==> config.mk <==
export PLATFORM = asap7
export DESIGN_NAME = sdram_arbiter_module
export DESIGN_NICKNAME = d
export VERILOG_FILES = /design/src/rtl/sdram_defs.sv /design/src/rtl/sdram_rr_arbiter.sv /design/src/rtl/sdram_arbiter_module.sv
export SDC_FILE = /design/constraint.sdc
export NUM_CORES = 1
export LEC_CHECK = 0
export ABC_CLOCK_PERIOD_IN_PS = 290
export BUFFER_PORTS_ARGS = -buffer_cell BUFx2_ASAP7_75t_R
export CORE_MARGIN = 2
export CORE_UTILIZATION = 55
export CORNER = BC
export CTS_CLUSTER_SIZE = 14
export DETAILED_ROUTE_END_ITERATION = 8
export PLACE_DENSITY = 0.87
export SYNTH_ARGS = -nofsm -noshare
export SYNTH_HDL_FRONTEND = slang
export SYNTH_SLANG_ARGS = --single-unit
==> constraint.sdc <==
# times in ps, capacitances in fF
create_clock -name CLK -period 290 [get_ports CLK]
set_clock_uncertainty 15 [all_clocks]
set_input_delay 43.5 -clock CLK [delete_from_list [all_inputs] [get_ports CLK]]
set_output_delay 43.5 -clock CLK [all_outputs]
set_load 1 [all_outputs]
==> src/rtl/sdram_defs.sv <==
// Shared definitions for the two-port SDRAM arbiter: state encoding, arbitration modes, transaction record.
// Latency: none (definitions only).
// Backpressure: none (definitions only).
package sdram_defs;

  localparam int ADDR_W = 22;
  localparam int DATA_W = 16;

  // Values of the arbiter's PRIORITY_MODE parameter
  localparam int PRIO_RR    = 0;  // round-robin between the two ports
  localparam int PRIO_FIXED = 1;  // port 0 always wins contention

  typedef enum logic [1:0] {
    ST_IDLE    = 2'd0,
    ST_ISSUE   = 2'd1,
    ST_RELEASE = 2'd2
  } state_t;

  // Transaction captured from the winning port at grant time
  typedef struct packed {
    logic              wr;
    logic [ADDR_W-1:0] addr;
    logic [DATA_W-1:0] wdata;
  } xact_t;

endpackage

==> src/rtl/sdram_rr_arbiter.sv <==
// Two-way winner selection: one-hot grant from two requests and a preferred-port pointer.
// Latency: purely combinational.
// Backpressure: none; the caller decides when the grant is taken.
module sdram_rr_arbiter (
  input  logic [1:0] req,
  input  logic       rr_ptr,  // port that wins when both request
  output logic [1:0] gnt
);

  // A lone requester wins outright; contention is settled by the pointer
  always_comb begin
    gnt = req;
    if (&req) begin
      gnt = rr_ptr ? 2'b10 : 2'b01;
    end
  end

endmodule

==> src/rtl/sdram_arbiter_module.sv <==
// Arbitrates two request/done client ports onto one SDRAM controller enable interface.
// Latency: enable 1 cycle after a sampled Req; Done 1 cycle after controller Done; 2 idle cycles between enables.
// Backpressure: ports hold Req until their Done; no grant while the controller reports busy.
module sdram_arbiter_module
  import sdram_defs::*;
#(
  parameter int PRIORITY_MODE = PRIO_RR
) (
  input  logic              CLK,
  input  logic              RSTn,
  input  logic              P0_Req_Sig,
  input  logic              P1_Req_Sig,
  input  logic              P0_Wr_Sig,
  input  logic              P1_Wr_Sig,
  input  logic [ADDR_W-1:0] P0_Addr,
  input  logic [ADDR_W-1:0] P1_Addr,
  input  logic [DATA_W-1:0] P0_WrData,
  input  logic [DATA_W-1:0] P1_WrData,
  output logic              P0_Done_Sig,
  output logic              P1_Done_Sig,
  output logic [DATA_W-1:0] P0_RdData,
  output logic [DATA_W-1:0] P1_RdData,
  output logic [1:0]        Grant_Sig,
  output logic              SD_WrEN_Sig,
  output logic              SD_RdEN_Sig,
  input  logic              SD_Done_Sig,
  input  logic              SD_Busy_Sig,
  output logic [ADDR_W-1:0] SD_Addr,
  output logic [DATA_W-1:0] SD_WrData,
  input  logic [DATA_W-1:0] SD_RdData
);

  state_t      state;
  state_t      state_nxt;
  logic        take;       // accept a new transaction this cycle
  logic        finish;     // controller completed the active transaction
  logic        rr_last;    // port preferred at the next contention
  logic        arb_ptr;
  logic [1:0]  arb_gnt;
  xact_t       cand;
  xact_t       xact;

  // Fixed mode pins the preference on port 0; round-robin uses the completion-updated pointer
  assign arb_ptr = (PRIORITY_MODE == PRIO_FIXED) ? 1'b0 : rr_last;

  sdram_rr_arbiter u_arb (
    .req    ({P1_Req_Sig, P0_Req_Sig}),
    .rr_ptr (arb_ptr),
    .gnt    (arb_gnt)
  );

  // Pick the winner's transaction fields for latching
  always_comb begin
    cand = '0;
    if (arb_gnt[1]) begin
      cand = {P1_Wr_Sig, P1_Addr, P1_WrData};
    end else begin
      cand = {P0_Wr_Sig, P0_Addr, P0_WrData};
    end
  end

  // State register
  always_ff @(posedge CLK or negedge RSTn) begin
    if (!RSTn) begin
      state <= ST_IDLE;
    end else begin
      state <= state_nxt;
    end
  end

  // Next-state and transaction control decode
  always_comb begin
    state_nxt = state;
    take      = 1'b0;
    finish    = 1'b0;
    case (state)
      ST_IDLE: begin
        if ((P0_Req_Sig || P1_Req_Sig) && !SD_Busy_Sig) begin
          take      = 1'b1;
          state_nxt = ST_ISSUE;
        end
      end
      ST_ISSUE: begin
        if (SD_Done_Sig) begin
          finish    = 1'b1;
          state_nxt = ST_RELEASE;
        end
      end
      // One dead cycle lets a finished port drop Req before IDLE samples it again
      ST_RELEASE: state_nxt = ST_IDLE;
      default:    state_nxt = ST_IDLE;
    endcase
  end

  // Latched transaction, registered enables/grant, Done pulses and read-data capture
  always_ff @(posedge CLK or negedge RSTn) begin
    if (!RSTn) begin
      xact        <= '0;
      Grant_Sig   <= 2'b00;
      SD_WrEN_Sig <= 1'b0;
      SD_RdEN_Sig <= 1'b0;
      P0_Done_Sig <= 1'b0;
      P1_Done_Sig <= 1'b0;
      P0_RdData   <= '0;
      P1_RdData   <= '0;
      rr_last     <= 1'b0;
    end else begin
      P0_Done_Sig <= 1'b0;
      P1_Done_Sig <= 1'b0;
      if (take) begin
        xact        <= cand;
        Grant_Sig   <= arb_gnt;
        SD_WrEN_Sig <= cand.wr;
        SD_RdEN_Sig <= !cand.wr;
      end
      if (finish) begin
        Grant_Sig   <= 2'b00;
        SD_WrEN_Sig <= 1'b0;
        SD_RdEN_Sig <= 1'b0;
        P0_Done_Sig <= Grant_Sig[0];
        P1_Done_Sig <= Grant_Sig[1];
        // The port just served loses the next contention
        rr_last     <= Grant_Sig[0];
        if (!xact.wr) begin
          if (Grant_Sig[0]) P0_RdData <= SD_RdData;
          if (Grant_Sig[1]) P1_RdData <= SD_RdData;
        end
      end
    end
  end

  assign SD_Addr   = xact.addr;
  assign SD_WrData = xact.wdata;

endmodule

### Yosys cells after proc, flatten, opt, wreduce, memory -nomap -nowiden

Index checks and enable logic that the tools add are counted.

| word-level totals | value |
|---|---|
| input bits | 100 |
| bits in read-only memories | 0 |
| word-level logic and storage cells | 44 |
| bits in writable memories | 0 |
| latch bits | 0 |
| memories | 0 |
| output and inout bits | 76 |
| register bits after elaboration | 80 |

| cells by class | value |
|---|---|
| mux-type cells | 18 |
| reduce and logical (&&, ||, !) cells | 10 |
| order comparisons | 0 |
| shift-type cells | 0 |
| multipliers | 0 |
| div/mod/pow operators | 0 |
| bitwise operators | 1 |
| equality and inequality tests | 3 |
| $add $sub $neg | 0 |

Operators with widths:

| operator | number |
|---|---|
| two-way mux 39 bit | 1 |
| two-way mux 2 bit | 6 |
| two-way mux 1 bit | 10 |
| AND reduction 3 bit | 2 |
| != test 2 bit, second input constant | 2 |
| one-hot mux 2 bit (2 select lines) | 1 |
| AND reduction 2 bit | 2 |
| equality test 2 x 1 -> 1 bit, second input constant | 1 |
| logical NOT 1 bit | 2 |
| logical NOT 2 bit | 1 |
| nonzero test 2 bit | 1 |
| logical AND 1 bit | 1 |
| logical OR 1 bit | 1 |
| inverter 1 bit | 1 |

### Logic depth before layout (Yosys ltp)

Gate-level depths: netlist (run 1).

| depth | value |
|---|---|
| word-level depth | 6 |
| mapped depth | 6 |
| mapped depth without buffers | 5 |

### Hierarchy

From an unflattened synthesis (run 1), not the netlist that was laid out.

| unflattened totals | value |
|---|---|
| cells, all modules | 471 |
| area total of the unflattened synthesis | 62.446 µm² |

Modules (own cells, without submodules):

| module | instances | cells an instance | area each (µm²) | seq. area each (µm²) |
|---|---|---|---|---|
| sdram_arbiter_module | 1 | 468 | 62.169 | 30.326 |
| sdram_rr_arbiter | 1 | 3 | 0.277 | 0.000 |

### Worst setup path after synthesis (run 1)

Ideal clock, no wire load.

| timing | value |
|---|---|
| kind | register to register |
| start | register rr_last (netlist: arb_ptr) |
| end | register xact, in the netlist SD_Addr[12] |
| arrival | 151.2 ps |
| setup time | 14.7 ps |
| required time | 260.3 ps |
| clock period less this slack | 180.9 ps |
| buffers on the path | 2 |
| setup slack | 109.1 ps |
| cell stages (with the launch flop) | 7 |
| path through | DFFASRHQNx1 NAND2x1 BUFx3 BUFx2 AND3x1 AO21x1 OA21x2 |

| between the ends | value |
|---|---|
| word-level cells in the longest chain between the ends | 3 |

RTL lines:

| element | RTL line | source |
|---|---|---|
| from (decl) | sdram_arbiter_module.sv:37 | `logic rr_last;` |
| from (signal assigned) | sdram_arbiter_module.sv:123 | `rr_last <= Grant_Sig[0];` |
| two-way mux 2 bit | sdram_rr_arbiter.sv:14 | `gnt = rr_ptr ? 2'b10 : 2'b01;` |
| two-way mux 2 bit | sdram_rr_arbiter.sv:13 | `if (&req) begin` |
| two-way mux 39 bit | sdram_arbiter_module.sv:55 | `if (arb_gnt[1]) begin` |
| to (signal assigned) | sdram_arbiter_module.sv:111 | `xact <= cand;` |
| to (decl) | sdram_arbiter_module.sv:41 | `xact_t xact;` |

No other way between the ends.
A chain may end at the register's enable or synchronous reset.

### Worst setup path after layout (run 1)

| timing | value |
|---|---|
| start | register state[0] |
| end | register xact, in the netlist SD_WrData[6] |

| between the ends | value |
|---|---|
| word-level cells in the longest chain between the ends | 2 |

RTL lines:

| element | RTL line | source |
|---|---|---|
| from (decl) | sdram_arbiter_module.sv:33 | `state_t state;` |
| from (signal assigned) | sdram_arbiter_module.sv:67 | `state <= state_nxt;` |
| logical NOT 2 bit | sdram_arbiter_module.sv:76 | `case (state)` |
| two-way mux 1 bit | sdram_arbiter_module.sv:76 |  |

No other way between the ends.

==> results.md, run 1 <==
Run status:
- The run finished with clean final reports.

Clock network:
- The clock-pin slew reported for the worst setup and hold paths after clock tree synthesis is 28 ps.
- The total clock buffers created by CTS is 9.
- The clock root buffer is BUFx2_ASAP7_75t_R.
- The post-cts gate resize count is 0.
- The H-tree generated during clock tree synthesis spans 3 levels.
- The number of buffers on the longest clock path is 2.
- The number of clock sinks seen by CTS is 80.
- The post-CTS setup buffer count is 0.
- The clock reaches the later pin of the worst-skew pair after 47 ps.
- The clock tree from TritonCTS is built.
- Hold repair after CTS inserted 19 buffers.

Routing:
- After detailed routing, the M4 layer carries 194 microns of wire.
- In this run the remaining antenna-violating nets after routing total 0.
- The remaining design rule violation count is 0.
- The detailed-route wire length is 1.47 mm.
- The number of vias per cell is a little over 6.
- The via total after detailed routing is 4710.
- The length of the first detailed-routing pass in iterations is 4.
- After the first detailed-routing iteration, the DRC count stood at 118.
- In the final routing, the length of wire on M2 measures roughly 460 microns.
- The routed design uses 684 microns of M3 wire.
- The average routed wire per standard cell is about 1.9 microns.

Critical path:
- The slack of the worst reg-to-reg path is 74 ps.
- The worst setup path is launched from a flip-flop.
- The data arrival at the endpoint of the critical path is about 230 ps.
- Measured in cells, the most critical reg-to-reg path has a length of 5.
- In this run the number of cells on the critical path is 5.
- The critical path's top delay family is simple AND/OR/NAND/NOR gates.
- The worst setup path is captured at a flip-flop.
- Together, buffers and inverters on the worst path number 1.
- The critical path's slowest cell is DFFASRHQNx1_ASAP7_75t_R.
- Data on the critical path is required at its endpoint by about 310 ps.
- By startpoint and endpoint, the worst setup path is classified as flip-flop to flip-flop.
- The highest cell delay on the worst timing path is 54 ps.
- Walking the worst path, the cells encountered are NAND2x1, OR3x2, BUFx6f, NAND2x1, OA21x2.
- The peak fanout along the critical path is 38.
- The cell occurring most often along the worst timing path is NAND2x1_ASAP7_75t_R.

Yosys:
- Ranked by instance count, the synthesized netlist is headed by DFFASRHQNx1_ASAP7_75t_R (80), INVx1_ASAP7_75t_R (80), NAND2x1_ASAP7_75t_R (76).
- Sorting the synthesized cells by area gives the leading types as DFFASRHQNx1_ASAP7_75t_R (49%), OA21x2_ASAP7_75t_R (12%), NAND2x1_ASAP7_75t_R (11%).
- The number of synthesis warnings is 1.
- The cell type contributing the most total cell area after synthesis is DFFASRHQNx1_ASAP7_75t_R.
- Synthesis handed over a netlist of 469 instances.
- A synthesized cell averages 0.131 sq um.
- The synthesized netlist contains 18 unique library cells.
- After synthesis, the largest area contributor takes up 49.4% of total cell area.
- The post-synth design cell area is 61.4 sq um.
- In the synthesized netlist the dominant register cell turns out to be DFFASRHQNx1_ASAP7_75t_R.
- The share of synthesized area occupied by flip-flops and latches is 49.4%.
- The async set-or-reset flop fraction in the synthesized netlist is 100%.
- Synthesis inferred 80 register bits.

STA:
- Setup repair after global routing left no endpoint under its margin.
- For the final routed database, the setup TNS stands at 0 ps.
- Subtracting the final worst setup slack from the clock period gives about 220 ps.
- The fmax is 4.63 GHz.
- The number of hold-slack violations in the final timing report came to 0.
- The normalized max-slew margin is approximately two thirds.
- Setup violations remaining at the end of the flow were counted as 0.
- The final count of pins violating max slew came to 0.
- The final period utilization is 74.5%.
- The slew at the pin closest to its max-slew limit is between 100 and 150 ps.

GRT:
- Entering global routing, the biggest net connects 40 pins.
- After global routing the overflow that remains totals 0.
- The number of global-route vias before repair was about 4400.
- The first global-routing pass estimated 2.24 mm of wire.
- Across every metal layer, demand over resource in global routing totals 8.16%.

Pwr:
- In this run the static leakage power is 38.8 nW.
- The fraction of power spent switching nets is 33.1%.
- Per report_power, the combinational group accounts for between 40% and 50% of the total.
- Cell internal power was estimated by the tool at 0.00126 W.
- Power comes to around 0.0019 W.
- Across the VDD grid, the largest voltage drop is 10600 uV.
- Sequential cells burn 43.1% of the power.
- For this design the total switching power over the nets is about 0.00062 W.
- The power density over the cells is 23900 nW/um^2.
- The clock network burns 12.5% of the power.

Place:
- Including well taps, the total number of placed cells is between 700 and 800.
- The congestion estimate from routability-driven global placement came to between 0.5 and 0.6.
- Once detailed placement completed, the half-perimeter wirelength came to 1.17 mm.
- Port buffering added ~180 buffers.

Floorplanning:
- In this run the standard cell core region covers 107 sq um.
- The total number of placement rows is 38.
- The floorplan step defined a die boundary enclosing 212 sq um.
- about 180 I/O pins were placed.
- The overall die width is 14.6 microns.
- The starting density of the core is between 50% and 60%.
- The die is 14.6 microns tall.

Job:
- The max-cap check violation count is 0.

Finish:
- The share of final-layout standard cells stronger than drive strength 1 is 42.7%.
- The total number of nets in the final design is 796.
- The final cell count without fillers is 776.
- The number of antenna diodes is 0.
- Relative to the synthesized area, the layout overhead comes to 28.1%.

Min path:
- The type of the tightest min-delay check is input pin to flip-flop.
- The cell depth of the worst min-delay path is 3.
-- tightest hold or removal path, cell delays in order --
cell and delay (ps):
BUFx2_ASAP7_75t_R 10, BUFx2_ASAP7_75t_R 13, OA21x2_ASAP7_75t_R 16
-- cell families after synthesis --
| logic type | count (synthesis) | share of synthesized area [%] |
|---|---|---|
| buffers and inverters | 147 | 14.0 |
| and+or+nand+nor | 127 | 18.3 |
| AOI/OAI and AO/OA | 114 | 18.3 |
| DFF | 80 | 49.4 |
| other | 1 | 0.0712 |
-- power by group through the flow --
stage	clock (W)	combinational, W	sequential [W]
after global routing	0.000249	0.000879	0.000820
after detailed placement	0	0.000832	0.000822
after floorplan	0	0.000641	0.000807
after CTS	0.000238	0.000842	0.000809
after global placement	0	0.000822	0.000820
final	0.000236	0.000834	0.000809
-- registers in the layout, summed over array words and instances (netlist names) --
register,flops
Grant_Sig,2
P0_Done_Sig,1
P0_RdData,16
P1_Done_Sig,1
P1_RdData,16
SD_Addr,22
SD_RdEN_Sig,1
SD_WrData,16
SD_WrEN_Sig,1
arb_ptr,1
state,2
xact,1
-- cell usage in the layout (no fill, tap or decap) --
cell type and n:
BUFx2_ASAP7_75t_R 206, DFFASRHQNx1_ASAP7_75t_R 80, TIEHIx1_ASAP7_75t_R 80, INVx1_ASAP7_75t_R 80, NAND2x1_ASAP7_75t_R 76, OA21x2_ASAP7_75t_R 73
AND3x1_ASAP7_75t_R 38, AO21x1_ASAP7_75t_R 38, AND2x2_ASAP7_75t_R 5, BUFx3_ASAP7_75t_R 5, BUFx6f_ASAP7_75t_R 4, OR3x1_ASAP7_75t_R 3
OR5x1_ASAP7_75t_R 2, INVx3_ASAP7_75t_R 2, BUFx12_ASAP7_75t_R 2, NOR2x1_ASAP7_75t_R 1, NOR3x1_ASAP7_75t_R 1, OR3x2_ASAP7_75t_R 1
AOI211x1_ASAP7_75t_R 1, AO221x1_ASAP7_75t_R 1, OA211x2_ASAP7_75t_R 1
-- path summary, 6_finish.rpt --
check / endpoint / from
worst max-delay path: SD_WrData[6] / state[0]
worst min register to register: Grant_Sig[1] / Grant_Sig[1]
worst min-delay path: P1_RdData[14] / SD_RdData[14]
max in group asynchronous: P0_RdData[9] / RSTn
min in group asynchronous: SD_Addr[3] / RSTn
worst max register to register: SD_WrData[6] / state[0]
-- final cells by class --
type | count | area (sq um)
Clock inverter | 2 | 0.146
Tie cell | 80 | 3.50
Timing Repair Buffer | 204 | 15.2
Sequential cell | 80 | 30.3
Inverter | 80 | 3.50
Fill cell | 574 | 28.8
Clock buffer | 13 | 1.27
Tap cell | 76 | 2.22
Multi-Input combinational cell | 241 | 22.5
-- metal layers --
metal / global-route usage [%] / vias up
M1: - / 1802
M2: 15.6 / 2418
M3: 16.1 / 378
M4: 3.92 / 108
M5: 4.60 / 2
M6: 0 / 2
M7: 0 / -
-- metrics by stage --
stage / setup WS, ps / cell area [sq um] / hold slack [ps] / util (%)
after floorplan: 109 / 64.9 / 11.6 / -
after global placement: 49.8 / 75.8 / 30.2 / 70.5
after detailed placement: 46.7 / 75.8 / 31.4 / 70.5
after CTS: 76.8 / 78.6 / 0.330 / 73.1
after global routing: 68.6 / 78.7 / 1.99 / 73.2
final: 73.9 / 78.7 / 5.91 / 73.2
(Power assumes the default switching activity.)
==> run 2: changes to the inputs <==
--- a/config.mk
+++ b/config.mk
@@ -5,14 +5,15 @@
 export SDC_FILE = /design/constraint.sdc
 export NUM_CORES = 1
 export LEC_CHECK = 0
-export ABC_CLOCK_PERIOD_IN_PS = 290
+export ABC_AREA = 1
+export ABC_CLOCK_PERIOD_IN_PS = 201
 export BUFFER_PORTS_ARGS = -buffer_cell BUFx2_ASAP7_75t_R
 export CORE_MARGIN = 2
-export CORE_UTILIZATION = 55
+export CORE_UTILIZATION = 53
 export CORNER = BC
 export CTS_CLUSTER_SIZE = 14
 export DETAILED_ROUTE_END_ITERATION = 8
-export PLACE_DENSITY = 0.87
+export PLACE_DENSITY = 0.83
 export SYNTH_ARGS = -nofsm -noshare
 export SYNTH_HDL_FRONTEND = slang
 export SYNTH_SLANG_ARGS = --single-unit
==> constraint.sdc (replaced) <==
# times in ps, capacitances in fF
create_clock -name CLK -period 201 [get_ports CLK]
set_clock_uncertainty 15 [all_clocks]
set_input_delay 30.15 -clock CLK [delete_from_list [all_inputs] [get_ports CLK]]
set_output_delay 30.15 -clock CLK [all_outputs]
set_load 1 [all_outputs]
==> run 2 against run 1 <==
Compared with the run above: count of clock-buffer cells in the layout is 1 higher; sequential share of layout area shrank 9.0 points; final area grew 31%; routed wire length is 41% higher; sequential cell count unchanged.
==> results.md, run 2 <==
Clock network:
- The clock latency on the worst-skew pair is approximately 48 ps.
- The number of buffers on the longest clock path is 2.
- The number of H-tree branching levels is 3.
- The clock-pin slew reported for the worst setup and hold paths after clock tree synthesis is 19 ps.
- The clock tree from TritonCTS is built.
- The total clock buffers created by CTS is 9.
- The clock root buffer is BUFx4_ASAP7_75t_R.
- The number of clock sinks seen by CTS is 80.

Finish:
- The final standard cell area without fillers is around 100 sq um.
- The combined area of the multi-input logic cells is approximately 30 sq um.
- Leaving out fill and tap cells, the most frequent cell in the layout is BUFx2_ASAP7_75t_R.
- The number of antenna diodes is 0.
- The synthesis-to-finish area growth is 47.1%.
- The share of final-layout standard cells stronger than drive strength 1 is 44.3%.
- The number of filler cells placed in the layout is slightly below 500.
- The total number of nets in the final design is 1031.
- In the layout the commonest cells are BUFx2_ASAP7_75t_R (370), OAI21x1_ASAP7_75t_R (114), INVx1_ASAP7_75t_R (88).
- The sequential standard cell area is 30.3 sq um.
- The final cell count without fillers is 1017.
- The register with the most flip-flops in the layout has 22 of them.

Yosys:
- The average cell area after synthesis is 0.136 sq um.
- The most used flip-flop cell after synthesis is DFFASRHQNx1_ASAP7_75t_R.
- After technology mapping, the gate count stands at 513.
- After Yosys synthesis, and, or, nand and nor cells account for 23.9% of the synthesized area.
- The netlist uses 16 different library cells.
- The synthesized netlist devotes 0% of its cell area to XOR and XNOR gates.
- The share of synthesized area occupied by flip-flops and latches is roughly 43%.
- By count the netlist is led by OAI21x1_ASAP7_75t_R (114), INVx1_ASAP7_75t_R (88), DFFASRHQNx1_ASAP7_75t_R (80), NAND2x1_ASAP7_75t_R (80), BUFx2_ASAP7_75t_R (58).
- The register bit count reported by yosys is 80.
- The adder and majority gate portion of the synthesized area is 0%.
- The share of the synthesized area in the top cell type is 43.4%.
- The async set-or-reset flop fraction in the synthesized netlist is 100%.
- The synthesized netlist devotes around a fifth of its cell area to compound gates.
- For this run, the number of Yosys warnings is 1.
- By area the synthesized netlist is led by DFFASRHQNx1_ASAP7_75t_R (43%), OAI21x1_ASAP7_75t_R (19%), NAND2x1_ASAP7_75t_R (10%).
- After synthesis the cells add up to roughly 70 sq um.
- The cell type contributing the most total cell area after synthesis is DFFASRHQNx1_ASAP7_75t_R.
- By area, the combinational part of the netlist is dominated by simple AND/OR/NAND/NOR gates.
- The cell with the most instances after synthesis is OAI21x1_ASAP7_75t_R.

Critical path:
- In this design, the stage delay of the slowest critical-path cell is about 47 ps.
- The setup path with the least slack is of type flip-flop to flip-flop.
- The worst setup path is captured at a flip-flop.
- The critical path's slowest cell is DFFASRHQNx1_ASAP7_75t_R.
- The worst setup path is launched from a flip-flop.
- Along the worst path, the maximum fanout reaches 23.
- Data arrives at the worst endpoint at 213 ps.
- The worst endpoint required time is 220 ps.
- Among the stages of the critical path, the cell type that occurs most often is NAND2x1_ASAP7_75t_R.
- Traced cell by cell, the critical path runs through NAND2x1, NAND2x1, INVx1, BUFx6f, NOR2x1, OAI21x1, BUFx2.

GRT:
- Global routing used 21.5% of the available M3 tracks.
- Global routing used between 3 and 4% of the available M4 tracks.
- Global routing consumed, over all layers together, 9.85% of the routing resources.
- The global-route wire length before repair is 3.04 mm.
- The layer with the highest usage is M3.
- For this run, global-route usage on M2 was measured as 17.8%.
- The maximum number of pins on one net before global-route repair is 45.
- The number of global-route vias before repair came to just under 6000.
- Global routing finished with a remaining overflow of 0.

Place:
- Counting tap cells, the placed design contains a total of 801 instances.
- The routability congestion estimate is 0.566.
- The count of buffers inserted at the top-level ports is 175.
- After detailed placement, the total cell area comes to 85.8 sq um.
- The post-placement worst setup slack is 13.9 ps.
- The final HPWL from detailed placement is roughly 1.3 mm.

Floorplanning:
- The starting density of the core is a little under three fifths.
- The core region is roughly 130 sq um.
- The floorplan has 41 rows.
- In this run the count of I/O pins placed on the die edge is 176.
- The overall die width is 15.5 microns.
- The floorplan step set the die height to 15.5 microns.
- The floorplan step defined a die boundary enclosing between 200 and 250 sq um.

STA:
- The routed design could run at a clock period as short as between 150 and 200 ps.
- The setup violation total in the final timing report is 0.
- Setup repair after global routing left no endpoint under its margin.
- The worst path setup slack after routing is ~7.0 ps.
- The slew at the pin closest to its max-slew limit is between 100 and 150 ps.
- Dividing the final minimum period by the clock period gives 96.5%.
- Setup total negative slack on the finished layout was measured at 0 ps.
- The number of hold-slack violations in the final timing report is 0.
- The final count of pins violating max slew is 0.
- The normalized max-slew margin is 68.3%.
- The fmax is 5.15 GHz.

Pwr:
- In this run the power density over the cells is ~29000 nW/um^2.
- For this design the static power due to leakage is between 50 and 60 nW.
- VDD sags by at most 9250 uV.

Routing:
- The number of vias per cell is 6.17.
- The routed length on M2 is 578 microns.
- The number of design-rule violations left by the first detailed-router iteration is approximately 140.
- The detail route stage leaves a number of antenna-violating nets equal to 0.
- After detailed routing, the average wire length per cell comes to 2.04 microns.
- The routed design has just over 2 mm of wire.
- Wire segments on M4 add up to 234 microns in the final route.
- Before antenna repair, the detailed router went through 4 iterations.
- The via total after detailed routing is 6278.
- After detailed routing, the number of remaining DRC violations is 0.
- In the detailed route, the total length drawn on M3 is 1.11 mm.

Run status:
- The flow ran to the end, and the final reports show no timing, DRC or antenna violations.

Min path:
- In this run the worst hold path is classified as input pin to flip-flop.

Job:
- The tool flagged a number of max-cap violations equal to 0.
[run 2: cell types whose count changed in the layout (fill, tap and decap cells not counted), sizes merged, moves of 5 or more]
cell and change:
BUF +191, OAI21 +114, OA21 -72, NOR2 +42, AND3 -38, AO21 -37, NAND3 +36, INV +8
AND2 -5
[run 2: final timing paths]
path / from / to / depth (start not counted) / slack (ps)
setup / recovery: arb_ptr / SD_WrData[2] / 7 / 7
hold / removal: SD_Done_Sig / state[0] / 4 / 2
setup reg to reg: arb_ptr / SD_WrData[2] / 7 / 7
hold reg to reg: Grant_Sig[0] / Grant_Sig[0] / 1 / 31
max in group asynchronous: RSTn / P0_RdData[7] / 4 / 128
min in group asynchronous: RSTn / P1_RdData[3] / 4 / 6
[run 2: repair_timing]
| action | 4_1_cts | 5_1_grt |
|---|---|---|
| hold buffers | 165 | 29 |
| resized for setup | 0 | 1 |
| endpoints found under the hold margin | 90 | 25 |
| setup buffers | 0 | 6 |
| setup endpoints to repair | 0 | 22 |
[run 2: routing by layer]
metal	up-vias	part of all wire (%)
M6	0	0
M5	6	7.4
M2	3319	28
M1	2295	-
M7	-	0
M4	139	11
M3	519	54
[run 2: cell families after synthesis]
group / count (synthesis)
AOI/OAI and AO/OA: 118
buffers and inverters: 155
DFF: 80
other: 1
and+or+nand+nor: 159
[run 2: final cells by class]
type                            instances  area share (%)
Multi-Input combinational cell        277            29.6
Sequential cell                        80            29.5
Timing Repair Buffer                  394            29.4
Inverter                               89            3.82
Tie cell                               80            3.41
Tap cell                               82            2.33
Clock buffer                           14            1.82
Clock inverter                          1          0.0709
[run 2: per-stage QoR]
step / util, % / hold slack [ps] / total power, W
6_report: 81.5 / 2.26 / 0.00302
5_1_grt: 81.5 / 1.17 / 0.00312
4_1_cts: 79.1 / -19.5 / 0.00296
3_5_place_dp: 68.0 / 21.8 / 0.00239
3_3_place_gp: 68.0 / 20.9 / 0.00238
2_1_floorplan: - / -1.75 / 0.00206
[run 2: power breakdown]
part           switching, W  internal [W]
logic              0.000907      0.000667
clock network      0.000209      0.000238
registers         0.0000898      0.000910
total               0.00121       0.00181
[run 2: critical path, delay by kind of cell (launching register included)]
kind                   cells  cell delay [ps]
buffers and inverters      3               51
DFF                        1               47
and+or+nand+nor            3               45
AOI/OAI and AO/OA          1               12
==> run 3: changes to the inputs <==
--- a/config.mk
+++ b/config.mk
@@ -6,14 +6,14 @@
 export NUM_CORES = 1
 export LEC_CHECK = 0
 export ABC_AREA = 1
-export ABC_CLOCK_PERIOD_IN_PS = 201
+export ABC_CLOCK_PERIOD_IN_PS = 160
 export BUFFER_PORTS_ARGS = -buffer_cell BUFx2_ASAP7_75t_R
 export CORE_MARGIN = 2
-export CORE_UTILIZATION = 53
+export CORE_UTILIZATION = 48
 export CORNER = BC
 export CTS_CLUSTER_SIZE = 14
 export DETAILED_ROUTE_END_ITERATION = 8
-export PLACE_DENSITY = 0.83
+export PLACE_DENSITY_LB_ADDON = 0.05
 export SYNTH_ARGS = -nofsm -noshare
 export SYNTH_HDL_FRONTEND = slang
 export SYNTH_SLANG_ARGS = --single-unit
==> constraint.sdc (replaced) <==
# times in ps, capacitances in fF
create_clock -name CLK -period 160 [get_ports CLK]
set_clock_uncertainty 15 [all_clocks]
set_input_delay 24 -clock CLK [delete_from_list [all_inputs] [get_ports CLK]]
set_output_delay 24 -clock CLK [all_outputs]
set_load 1 [all_outputs]
==> run 3 against run 2 <==
Compared with the run above: first-iteration DRC count shrank 43%; cell count grew 15%; critical path depth is the same; the run now ends with negative setup slack unresolved; register-to-register slack lost 23 ps; power grew 35%; combinational power grew 47%; core utilization grew 0.34 points; clock power grew 12%; via count grew 7.3%; non-clock buffer count grew 141; sequential power grew 26%; count of clock-buffer cells in the layout shrank 2.
==> results.md, run 3 (synthesis gave the netlist of run 2 again) <==
Run status:
- The flow ran to the end, but the final reports show violations.
- The checks that failed: negative setup slack.

Finish:
- From synthesis to final layout, the design area changed by 66.8%.
- The total number of nets in the final design is between 1000 and 1500.
- In the layout the commonest cells are BUFx2_ASAP7_75t_R (433), OAI21x1_ASAP7_75t_R (114), DFFASRHQNx1_ASAP7_75t_R (80), TIEHIx1_ASAP7_75t_R (80), NAND2x1_ASAP7_75t_R (78).
- Once layout is complete, the utilization of the core stands at between 80% and 90%.
- The number of filler cells placed in the layout is 634.
- The register with the most flip-flops in the layout has 22 of them.
- The repair_antennas step left the layout with diodes totalling 0.
- The share of final-layout standard cells stronger than drive strength 1 is 54.5%.
- The count of cells in the finished layout, fillers not included, comes to roughly 1200.
- The library cell used most frequently in the layout, excluding fill and tap cells, is BUFx2_ASAP7_75t_R.

Clock network:
- Counting along the longest clock path gives a buffer depth of 2.
- The number of clock sinks seen by CTS is 80.
- The total clock buffers created by CTS is 9.
- In this run the number of H-tree levels came out at 3.
- After clock tree synthesis, the clock-pin slew on the worst setup and hold paths is 21 ps.
- The tree is rooted in a BUFx4_ASAP7_75t_R.
- For the worst-skew pair, the clock arrives at the later sink with an insertion delay of 49 ps.
- The clock tree from TritonCTS is built.

Pwr:
- Of the total power, the share spent switching nets is between 30% and 40%.
- The internal power of the cells totals roughly 0.0025 W.
- For this design the ratio of total power to cell area is 35000 nW/um^2.
- The portion of total power attributed to sequential cells is 31.0%.
- Of the total power, the clock network draws 12.3%.
- Per report_power, the combinational group accounts for 56.7% of the total.
- The worst voltage drop across the vdd grid is 9500 uV.
- The net switching power figure is 0.00161 W.
- Summed over all cells, the static leakage comes to between 60 and 70 nW.

STA:
- The normalized max-slew margin is 79.5%.
- Across all setup checks in the final design, the least slack found is -16.2 ps.
- The number of hold-slack violations in the final timing report is 0.
- Setup repair after global routing could not meet its margin everywhere.
- The final period utilization is 110%.
- The setup violation total in the final timing report is 77.
- The minimum clock period is 176 ps.
- The fmax is 5.68 GHz.
- For the pin with the worst max-slew slack, the measured transition is 65.5 ps.
- The worst hold slack is 1.36 ps.
- The final count of pins violating max slew was 0.

Floorplanning:
- The initial utilization of the core area, before any placement, comes to 49.0%.
- The floorplan has 44 rows.
- The floorplan step defined a die boundary enclosing roughly 260 sq um.
- The area of the core region is about 140 sq um.
- From left edge to right edge, the die measures 16.1 microns.
- Pin placement for this block handled 176 I/O pins.
- The die height is 16.1 microns.

Place:
- The final HPWL from detailed placement is 1.34 mm.
- The routability congestion estimate is 0.552.
- The post-placement cell count is 830.
- The count of buffers inserted at the top-level ports is 175.

Critical path:
- The worst setup path is launched from a flip-flop.
- The path type of the worst setup path is flip-flop to flip-flop.
- The endpoint class of the critical path is a flip-flop.
- Of all nets on the critical path, the largest fanout is 8.
- The data arrival at the endpoint of the critical path is 196 ps.
- Data on the critical path is required at its endpoint by roughly 180 ps.

Routing:
- The count of antenna-violating nets left after detailed routing is 0.
- Dividing the detail-routed via count by the number of cells gives 5.78.
- Summing over every cut layer, the via total after detailed routing is 6735.
- The first detailed-routing pass took 4 iterations.
- For this block, the routed nets add up to between 2 and 2.5 mm of wire.
- The number of design-rule violations left by the first detailed-router iteration is 77.
- Dividing the detail-routed wire length by the instance count gives between 1.5 and 2 microns.
- The remaining design rule violation count is 0.

GRT:
- The number of global-route vias before repair was 5788.
- In the global route stage, overall resource usage came out at 8.65%.
- The total overflow left after global routing is 0.
- The maximum number of pins on one net before global-route repair is 36.
- The first global-routing pass estimated 2.92 mm of wire.

Job:
- The tool flagged a number of max-cap violations equal to 0.

Min path:
- The worst hold path belongs to the class input pin to flip-flop.
[run 3: repair_timing]
action	4_1_cts	5_1_grt
endpoints found under the setup margin	78	131
resized for setup	28	39
cloned	2	0
hold buffers	172	103
setup buffers	7	37
hold endpoints to repair	156	39
pin swaps	17	12
[run 3: final cells by class]
class                           instances  area (sq um)  area share, %
Clock inverter                          4         0.321          0.275
Inverter                               89          4.27           3.67
Timing Repair Buffer                  535          42.5           36.5
Multi-Input combinational cell        277          31.6           27.1
Clock buffer                           12          1.40           1.20
Tap cell                               88          2.57           2.20
Tie cell                               80          3.50           3.00
Sequential cell                        80          30.3           26.0
[run 3: path summary, 6_finish.rpt]
path / start / slack, ps / depth (start not counted) / end
worst max-delay path: state[0] / -16 / 7 / P1_RdData[15]
worst min-delay path: SD_RdData[3] / 1 / 5 / P1_RdData[3]
max in group asynchronous: RSTn / 73 / 6 / P0_RdData[9]
min in group asynchronous: RSTn / 7 / 5 / SD_Addr[7]
worst min register to register: P0_RdData[12] / 29 / 3 / P0_RdData[12]
worst max register to register: state[0] / -16 / 7 / P1_RdData[15]
[run 3: metrics by stage]
step                power [W]  area [sq um]  TNS (ps)  setup slack (ps)
detailed placement    0.00309          88.9      -584             -13.4
floorplan             0.00260          74.3     -1257             -22.5
finish                0.00408           117      -895             -16.2
global placement      0.00307          88.9      -498             -9.75
CTS                   0.00375           105      -739             -12.9
global route          0.00423           117     -1237             -19.1
[run 3: power by group through the flow]
stage	Clock (W)	Sequential [W]	Combinational (W)
final	0.000501	0.00126	0.00231
after global routing	0.000526	0.00128	0.00242
after CTS	0.000507	0.00125	0.00199
after detailed placement	0	0.00127	0.00182
after global placement	0	0.00126	0.00181
after floorplan	0	0.00126	0.00133
[run 3: per-layer routing]
metal  wire (microns)  track usage, %
M6                  0               0
M3               1110            16.9
M4                245            3.49
M7                  4               0
M2                683            18.0
M5                139            4.03
[run 3: worst max-delay path: stages (launching register included)]
cell and delay, ps:
DFFASRHQNx1_ASAP7_75t_R 52, BUFx3_ASAP7_75t_R 19, INVx3_ASAP7_75t_R 7, NAND3x2_ASAP7_75t_R 12
NOR2x2_ASAP7_75t_R 13, BUFx6f_ASAP7_75t_R 19, NAND3x1_ASAP7_75t_R 11, NAND2x1_ASAP7_75t_R 9
